<file path="config.mk">
export PLATFORM = asap7
export DESIGN_NAME = dutb_fail_monitor
export DESIGN_NICKNAME = d
export VERILOG_FILES = /design/src/rtl/dutb_param_pkg.sv /design/src/rtl/dutb_sat_counter.sv /design/src/rtl/dutb_fail_monitor.sv
export SDC_FILE = /design/constraint.sdc
export NUM_CORES = 1
export LEC_CHECK = 0
export ABC_AREA = 0
export ABC_CLOCK_PERIOD_IN_PS = 323
export BUFFER_PORTS_ARGS = -buffer_cell BUFx3_ASAP7_75t_R
export CAP_MARGIN = 30
export CORE_MARGIN = 1
export CORE_UTILIZATION = 51
export CORNER = BC
export DETAILED_ROUTE_END_ITERATION = 6
export PLACE_DENSITY = 0.78
export SLEW_MARGIN = 20
export SYNTH_ARGS = -nofsm -noshare
export SYNTH_HDL_FRONTEND = slang
export SYNTH_SLANG_ARGS = --single-unit
</file>
<file path="constraint.sdc">
# times in ps, capacitances in fF
create_clock -name clk -period 323 [get_ports clk]
set_input_delay 64.6 -clock clk [delete_from_list [all_inputs] [get_ports clk]]
set_output_delay 64.6 -clock clk [all_outputs]
set_load 10 [all_outputs]
</file>
<file path="src/rtl/dutb_param_pkg.sv">
// Shared types and defaults for the dutb fail monitor: stop causes, FSM states
// and the fail_total width helper.
package dutb_param_pkg;

  localparam int DUTB_MAX_FAIL_NUM_DEF = 16;

  typedef enum logic [1:0] {
    STOP_NONE    = 2'b00,
    STOP_FAIL    = 2'b01,
    STOP_TIMEOUT = 2'b10
  } stop_cause_t;

  typedef enum logic [1:0] {
    ST_IDLE    = 2'b00,
    ST_RUN     = 2'b01,
    ST_DRAIN   = 2'b10,
    ST_STOPPED = 2'b11
  } fail_mon_state_t;

  // A budget of 0 still needs a 1-bit fail_total port.
  function automatic int fail_total_width(input int max_fail);
    return (max_fail > 0) ? $clog2(max_fail + 1) : 1;
  endfunction

endpackage

</file>
<file path="src/rtl/dutb_sat_counter.sv">
// Saturating up-counter: adds inc_i each cycle, clamps at P_MAX, synchronous clear.
module dutb_sat_counter #(
  parameter int             P_W     = 8,
  parameter int             P_INC_W = 1,
  parameter logic [P_W-1:0] P_MAX   = '1
) (
  input  logic               clk_i,
  input  logic               clr_i,
  input  logic [P_INC_W-1:0] inc_i,
  output logic [P_W-1:0]     cnt_o
);

  // One extra bit so the pre-clamp sum cannot wrap.
  localparam int SW = ((P_W > P_INC_W) ? P_W : P_INC_W) + 1;

  logic [P_W-1:0] cnt_q, cnt_d;
  logic [SW-1:0]  sum;

  always_comb begin
    sum   = SW'(cnt_q) + SW'(inc_i);
    cnt_d = (sum > SW'(P_MAX)) ? P_MAX : sum[P_W-1:0];
  end

  always_ff @(posedge clk_i) begin
    if (clr_i) cnt_q <= '0;
    else       cnt_q <= cnt_d;
  end

  assign cnt_o = cnt_q;

endmodule

</file>
<file path="src/rtl/dutb_fail_monitor.sv">
// Multi-channel pass/fail tracker issuing a stop request on fail budget or idle timeout.
// Build option: DUTB_FAIL_MON_TIMEOUT_EN adds the idle timer and the timeout stop path.
//
// state      | meaning
// IDLE       | waiting for enable, verdicts ignored
// RUN        | counting verdicts, watching budget and idle timer
// DRAIN      | stop_req high, still counting, waiting for stop_ack
// STOPPED    | done, verdicts ignored until reset
module dutb_fail_monitor
  import dutb_param_pkg::*;
#(
  parameter int P_CH_NUM       = 4,
  parameter int P_MAX_FAIL_NUM = DUTB_MAX_FAIL_NUM_DEF,
  parameter int P_CNT_WIDTH    = 16,
  parameter int P_TIMEOUT      = 1024
) (
  input  logic                                        clk,
  input  logic                                        rst_n,
  input  logic                                        enable,
  input  logic [P_CH_NUM-1:0]                         chk_valid,
  input  logic [P_CH_NUM-1:0]                         chk_pass,
  output logic [P_CH_NUM*P_CNT_WIDTH-1:0]             pass_cnt,
  output logic [P_CH_NUM*P_CNT_WIDTH-1:0]             fail_cnt,
  output logic [fail_total_width(P_MAX_FAIL_NUM)-1:0] fail_total,
  output logic                                        stop_req,
  input  logic                                        stop_ack,
  output logic [1:0]                                  stop_cause,
  output logic                                        done
);

  localparam int FW = fail_total_width(P_MAX_FAIL_NUM);
  localparam int IW = $clog2(P_CH_NUM + 1);

  fail_mon_state_t state_q, state_d;
  stop_cause_t     cause_q, cause_d;
  logic            stop_req_q, stop_req_d;
  logic            done_q, done_d;

  logic                counting;
  logic [P_CH_NUM-1:0] pass_hit, fail_hit;
  logic [IW-1:0]       fail_inc;
  logic                budget_hit, timeout_hit;

  assign counting = (state_q == ST_RUN) || (state_q == ST_DRAIN);
  assign pass_hit = counting ? (chk_valid & chk_pass)  : '0;
  assign fail_hit = counting ? (chk_valid & ~chk_pass) : '0;

  always_comb begin
    fail_inc = '0;
    for (int c = 0; c < P_CH_NUM; c++) fail_inc = fail_inc + IW'(fail_hit[c]);
  end

  for (genvar c = 0; c < P_CH_NUM; c++) begin : g_ch
    dutb_sat_counter #(.P_W(P_CNT_WIDTH), .P_INC_W(1)) u_pass (
      .clk_i (clk),
      .clr_i (~rst_n),
      .inc_i (pass_hit[c]),
      .cnt_o (pass_cnt[c*P_CNT_WIDTH +: P_CNT_WIDTH])
    );
    dutb_sat_counter #(.P_W(P_CNT_WIDTH), .P_INC_W(1)) u_fail (
      .clk_i (clk),
      .clr_i (~rst_n),
      .inc_i (fail_hit[c]),
      .cnt_o (fail_cnt[c*P_CNT_WIDTH +: P_CNT_WIDTH])
    );
  end

  dutb_sat_counter #(.P_W(FW), .P_INC_W(IW), .P_MAX(FW'(P_MAX_FAIL_NUM))) u_total (
    .clk_i (clk),
    .clr_i (~rst_n),
    .inc_i (fail_inc),
    .cnt_o (fail_total)
  );

  // Evaluated on the unclipped next total so stop_req rises with fail_total.
  assign budget_hit = (P_MAX_FAIL_NUM != 0) && (state_q == ST_RUN) &&
                      ((int'(fail_total) + int'(fail_inc)) >= P_MAX_FAIL_NUM);

`ifdef DUTB_FAIL_MON_TIMEOUT_EN
  localparam int TW = (P_TIMEOUT > 1) ? $clog2(P_TIMEOUT) : 1;

  logic [TW-1:0] tmr_q, tmr_d;

  always_comb begin
    tmr_d = '0;
    if ((state_q == ST_RUN) && !(|chk_valid)) tmr_d = tmr_q + 1'b1;
  end

  always_ff @(posedge clk) begin
    if (!rst_n) tmr_q <= '0;
    else        tmr_q <= tmr_d;
  end

  assign timeout_hit = (state_q == ST_RUN) && !(|chk_valid) && (tmr_q == TW'(P_TIMEOUT - 1));
`else
  // No idle timer in this build; the comparison is constant false for legal P_TIMEOUT.
  assign timeout_hit = (P_TIMEOUT < 0);
`endif

  always_comb begin
    state_d    = state_q;
    cause_d    = cause_q;
    stop_req_d = stop_req_q;
    done_d     = done_q;
    case (state_q)
      ST_IDLE: if (enable) state_d = ST_RUN;
      ST_RUN: begin
        if (budget_hit) begin
          state_d    = ST_DRAIN;
          cause_d    = STOP_FAIL;
          stop_req_d = 1'b1;
        end else if (timeout_hit) begin
          state_d    = ST_DRAIN;
          cause_d    = STOP_TIMEOUT;
          stop_req_d = 1'b1;
        end else if (!enable) begin
          state_d = ST_IDLE;
        end
      end
      ST_DRAIN: if (stop_ack) begin
        state_d    = ST_STOPPED;
        stop_req_d = 1'b0;
        done_d     = 1'b1;
      end
      ST_STOPPED: state_d = ST_STOPPED;
      default:    state_d = ST_IDLE;
    endcase
  end

  always_ff @(posedge clk) begin
    if (!rst_n) begin
      state_q    <= ST_IDLE;
      cause_q    <= STOP_NONE;
      stop_req_q <= 1'b0;
      done_q     <= 1'b0;
    end else begin
      state_q    <= state_d;
      cause_q    <= cause_d;
      stop_req_q <= stop_req_d;
      done_q     <= done_d;
    end
  end

  assign stop_req   = stop_req_q;
  assign stop_cause = cause_q;
  assign done       = done_q;

endmodule

</file>
# Word level (Yosys, flattened, before mapping)
# Index checks and enable logic that the tools add are counted.
# Widths: inputs -> output; s select.
# op_classes
n_mux,20
n_lt_le_gt_ge,10
addsub,13
bitwise,4
n_reduce_logical,9
eq_ne,7
# op_table
operator,count
$add 16x1->17,8
$gt 17x16->1 const B,8
$mux 16,8
$add 5x3->6,2
$mux 2,5
$and 4x4->4,2
$mux 4,2
$pmux 2 s4,1
$ge 6x5->1 const B,1
$gt 6x5->1 const B,1
$ne 2x2->1 const B,3
$reduce_and 3->1,2
$mux 5,1
$eq 2x2->1 const B,2
$not 4->4,1
$reduce_and 2->1,2
$add 2x1->3,1
$add 3x1->3,1
$ne 3x3->1 const B,1
$add 1x1->2,1
$eq 2x1->1 const B,1
$logic_not 2->1,1
$mux 1,2
$pmux 1 s2,1
5 further kinds,5
# totals
input_bits,12
wordCells,77
register_bits,139

# Depth between registers and ports, before layout
# logic_depth
ltp_word,11
depth_mapped,11
depth_no_buf,9

# Cells and area by module
# Synthesis repeated with hierarchy kept, for this count alone.
# hier_totals
cells_unflattened,948
hier_area_um2,121.539
# modules_own_cells
module,n_inst,area_each_um2,cells_each,seq_area_each_um2
dutb_sat_counter at g_ch[0].u_fail ...,8,13.749,107,4.666
dutb_fail_monitor,1,7.115,60,1.458
dutb_sat_counter at u_total,1,4.432,32,1.458

# Worst setup path before layout
# Ideal clock, no wire load.
# synth_timing
path_type,flip-flop to flip-flop
from,register state_q[1]
to,"register stop_req_q, in the netlist stop_req"
path_stages_with_launch,12
path_buffers,2
arrival_ps,357.5
period_less_slack_ps,372.6
path_slack_ps,-49.6
required_time_ps,307.9
path_cell_list,DFFHQNx1 -> XNOR2x1 -> BUFx2 -> OR3x1 -> BUFx2 -> FAx1 -> INVx1 -> OR4x1 -> OA221x2 -> OAI21x1 -> AND3x1 -> OA21x2
# synth_between
elab_chain_cells,11
elab_cells_between_ends,15
cone_classes,add/sub: 4; order compare: 1; eq/ne: 4; mux: 2; reduce/logical: 4
# synth_lines
item,line_no,source
from (decl),dutb_fail_monitor.sv:34,"fail_mon_state_t state_q, state_d;"
from (signal assigned),dutb_fail_monitor.sv:137,state_q <= state_d;
$eq 2x1->1 or $eq 2x2->1 (tied branches),"dutb_fail_monitor.sv:44, dutb_fail_monitor.sv:76, dutb_fail_monitor.sv:105",
$logic_or 1x1->1,dutb_fail_monitor.sv:44,assign counting = (state_q == ST_RUN) || (state_q == ST_DRAIN);
$mux 4,dutb_fail_monitor.sv:46,assign fail_hit = counting ? (chk_valid & ~chk_pass) : '0;
$add 1x1->2,dutb_fail_monitor.sv:50,for (int c = 0; c < P_CH_NUM; c++) fail_inc = fail_inc + IW'(fail_hit[c]);
$add 2x1->3,dutb_fail_monitor.sv:50,
$add 3x1->3,dutb_fail_monitor.sv:50,
$add 5x3->6,dutb_fail_monitor.sv:77,((int'(fail_total) + int'(fail_inc)) >= P_MAX_FAIL_NUM);
$ge 6x5->1,dutb_fail_monitor.sv:77,
$logic_and 1x1->1,dutb_fail_monitor.sv:76,assign budget_hit = (P_MAX_FAIL_NUM != 0) && (state_q == ST_RUN) &&
$ne 2x2->1 (no source line),--,
$reduce_and 3->1 (no source line),--,
to (signal assigned),dutb_fail_monitor.sv:139,stop_req_q <= stop_req_d;
to (decl),dutb_fail_monitor.sv:36,"logic stop_req_q, stop_req_d;"
# Parallel ways exist; a longest one is shown, timed or not.
# A chain may end at the register's enable or synchronous reset.

# Worst setup path after layout
# layout_timing
from,register state_q[1]
to,register g_ch[0].u_fail.cnt_q[1]
# layout_between
elab_chain_cells,6
elab_cells_between_ends,7
cone_classes,add/sub: 1; order compare: 1; eq/ne: 2; mux: 2; reduce/logical: 1
# layout_lines
item,line_no,source
$eq 2x1->1 or $eq 2x2->1 (tied branches),dutb_fail_monitor.sv:44,
$logic_or 1x1->1 *,dutb_fail_monitor.sv:44,
$mux 4 *,dutb_fail_monitor.sv:46,
$add 16x1->17 *,dutb_sat_counter.sv:20,sum = SW'(cnt_q) + SW'(inc_i);
$gt 17x16->1,dutb_sat_counter.sv:21,cnt_d = (sum > SW'(P_MAX)) ? P_MAX : sum[P_W-1:0];
$mux 16 *,dutb_sat_counter.sv:21,
to (signal assigned),dutb_sat_counter.sv:26,else cnt_q <= cnt_d;
to (decl),dutb_sat_counter.sv:16,"logic [P_W-1:0] cnt_q, cnt_d;"
# Mark *: on every way between the ends. The rest lies on a longest branch, timed or not.

==> summary.txt <==
Status
  • Status: finished clean

Power and ir drop
  • Seq pwr share: a little over two fifths
  • Combinational share of power: between 4 and 5%
  • Net Switching: 314 µW
  • Power Internal: 1170 µW
  • PD cells: ~12000 mW/mm²
  • Net Sw Frac: 21.1%
  • Leakage Power: 0.0896 µW
  • Clock network fraction of total power: between 50% and 60%
  • Final Total Pwr: 1490 µW
  • Maximum vdd drop: 6.62 mV

Global route
  • Largest net degree at the start of global routing: 85
  • First-pass GRT wire length: 3.06 mm
  • Vias in the first global route: about 6500
  • Total gr overflow: 0
  • GRT Overall Usage: under 10%

Routing
  • WL M3: 859 µm
  • Pre-Repair DR Iteration Count: 3
  • M2 Wirelength: between 700 and 800 µm
  • DRC errors left: 0
  • Mean routed wirelength per cell: 1.80 µm
  • Vias post-DR: 7041
  • Final wirelength: around 1.9 mm
  • ANT nets after route: 0
  • DR vias/cell: 6.72
  • M4 wire length: 177 µm
  • Drt initial violations: 207

Min path
  • Worst Hold End: done$_SDFFE_PN0P_
  • Worst Hold Class: primary input to flip-flop
  • Hold path startpoint: stop_ack
  • Hold Path Cell Cnt: 3

Setup path
  • Worst reg-to-reg path cell count: 7
  • Critical Path RT: about 380 ps
  • Kind of critical path: flip-flop to flip-flop
  • Reg2Reg Setup Slack: 15 ps
  • FF-to-FF End: g_ch[0].u_fail.cnt_o[1]$_SDFF_PN0_
  • Crit Path Max Fanout: 12
  • Reg-to-reg startpoint: state_q[1]$_SDFFE_PN0P_
  • Arrival time worst endpoint: about 360 ps
  • Setup crit start kind: flip-flop
  • CP Capture Type: flip-flop

Logic synthesis
  • Syn Nets: 805
  • Cell Area, Synth: 101 µm²
  • Seq/Total Area, Yosys: 39.7%
  • Post-synthesis simple-gate area fraction: 18.9%
  • Library cells used by synthesis: 30
  • Post-synthesis cell count: ~790
  • Cell taking the most area after synthesis: DFFHQNx1
  • Synth Area per Inst: 0.128 µm²
  • Yosys Warn Count: 1
  • XOR/XNOR Fraction of Synth Area: approximately an eighth
  • Register bit total from synthesis: 138
  • Largest family of logic cells by synthesized area: compound AO/OA/AOI/OAI gates
  • Post-synth top area share: between 30% and 40%
  • Complex-gate fraction of the synthesized area: 19.0%
  • Synth top area cells: DFFHQNx1 40%, XNOR2x2 13%, OA21x2 11%
  • Area share of fa/ha/maj cells after synthesis: 0.201%

Floorplan
  • Core ar.: a little under 200 µm²
  • I/O pin cnt: about 150
  • Chip width: about 16 µm
  • Cell Rows: 51
  • Die area: roughly 260 µm²
  • Chip Height: approximately 16 µm
  • Starting Density: 52.5%

Placement
  • I/O Buffers: 147
  • Placed wire-length estimate: 1.38 mm
  • # placed instances: slightly above 1000
  • Gpl congestion: 0.552

Cells and area
  • Inserted Diodes: 0
  • Finished Layout Cells: 1048
  • Net count, final: around 950
  • Synth-to-layout area growth: 20.0%
  • Most frequent cells in the layout: 156 x BUFx3, 151 x INVx1, 137 x DFFHQNx1
  • Most common cell after layout, fill and taps aside: BUFx3
  • Share of post-route cells with drive strength above 1: between 40% and 50%

Timing
  • Finish-stage setup viols: 0
  • Tcrit/Tclk final: 95.5%
  • Clock Skew: 4.44 ps
  • Actual transition at the worst max-transition pin: about 120 ps
  • Min Hold Slack: ~32 ps
  • Total count of hold-check failures in the final report: 0
  • Slew Viols, Final: 0
  • Max frequency: 3240 MHz
  • Unrepaired setup endpoints after global routing: false
  • Slew HR: 61.9%
  • Post-route minimum period: 308 ps
  • Post-Route Setup TNS: 0 ps

CTS
  • Clock Path Buffers: 2
  • Post-CTS Setup Inserts: 0
  • Root Buffer: BUFx4
  • H-tree Lvls: 4
  • Cts repair resizes: 0
  • Clock latency on the worst-skew pair: between 60 and 70 ps
  • Inserted Clock Buffers: 17
  • Sink Count: 138
  • CTS tree: built
  • Cts hold-fix bufs: 0
  • Reg clk slew, reported paths: roughly 11 ps

Flow run
  • Max cap viols: 0
## worst max-delay path by stage
stage / slack, ps / from / depth (start not counted) / end
detailed placement: -2 / state_q[1]$_SDFFE_PN0P_ / 9 / stop_cause[0]$_SDFFE_PN0P_
floorplan: -41 / state_q[1]$_SDFFE_PN0P_ / 11 / stop_cause[0]$_SDFFE_PN0P_
global route: 5 / state_q[1]$_SDFFE_PN0P_ / 7 / g_ch[0].u_fail.cnt_o[2]$_SDFF_PN0_
global placement: 2 / state_q[1]$_SDFFE_PN0P_ / 9 / stop_cause[0]$_SDFFE_PN0P_
CTS: 4 / state_q[1]$_SDFFE_PN0P_ / 9 / stop_req$_SDFFE_PN0P_
finish: 15 / state_q[1]$_SDFFE_PN0P_ / 7 / g_ch[0].u_fail.cnt_o[1]$_SDFF_PN0_
## per-stage QoR
step	area, µm²	util (%)	setup slack (ps)
CTS	122	62.9	3.97
floorplan	102	-	-41.3
finish	122	63.0	14.6
global route	122	63.0	4.85
global placement	116	59.8	2.35
detailed placement	116	59.8	-1.67
## synth_stat cells
| cell | number |
|---|---|
| AOI21x1 | 11 |
| NOR2x2 | 1 |
| FAx1 | 1 |
| OR4x1 | 26 |
| AND2x2 | 30 |
| OAI21x1 | 32 |
| AND3x1 | 17 |
| TIELOx1 | 1 |
| NOR2x1 | 23 |
| XOR2x2 | 2 |
| OA221x2 | 1 |
| AO22x1 | 1 |
| AND4x1 | 3 |
| INVx1 | 151 |
| NAND2x1 | 13 |
| BUFx3 | 3 |
| NOR3x1 | 1 |
| OR3x1 | 39 |
| DFFHQNx1 | 138 |
| XNOR2x1 | 1 |
| OA21x2 | 107 |
| BUFx2 | 32 |
| OA211x2 | 8 |
| OR2x2 | 13 |
| OA31x2 | 1 |
| AND5x1 | 5 |
| AO21x1 | 21 |
| OR3x2 | 1 |
| OR5x1 | 29 |
| XNOR2x2 | 80 |
## cells by family after synthesis
group	count (synthesis)
other	1
buffers and inverters	186
and+or+nand+nor	201
DFF	138
AOI/OAI and AO/OA	182
xor gates and xnor gates	83
adders and majority gates	1
## area by class of cell
cell class                 count  area [µm²]
fill                        1037        71.6
tap                          102        2.97
multi-input combinational    467        52.0
tie                            1      0.0437
timing repair buffer         157        13.8
sequential                   138        40.3
clock inverter                 5       0.423
clock buffer                  27        5.69
inverter                     151        6.60
## registers in the layout (all words and copies together), names as in the netlist
signal and cells:
u_total.cnt_o 5, g_ch.u_fail.cnt_o 64, g_ch.u_pass.cnt_o 64, stop_req 1, done 1, stop_cause 1
state_q 2
## worst max-delay path: stages (launching register included)
cell      delay [ps]
DFFHQNx2          45
XNOR2x1           35
BUFx3             28
OR5x1             52
OR4x1             43
OR3x1             33
NOR2x1            33
OA21x2            26
## power groups by stage
stage          registers (µW)  logic, µW  clock network, µW
3_5_place_dp              674       65.4                  0
3_3_place_gp              674       65.3                  0
2_1_floorplan             674       51.6                  0
5_1_grt                   654       68.6                795
4_1_cts                   654       65.6                774
6_report                  654       65.8                769
## layer usage
metal,GRT usage [%],vias to the layer above,part of all wire (%)
M1,-,2889,-
M2,20.6,3720,41
M3,16.6,339,46
M4,3.60,93,9.4
M5,2.89,0,3.8
M6,0,0,0
M7,0,-,0
(Power assumes the default switching activity.)
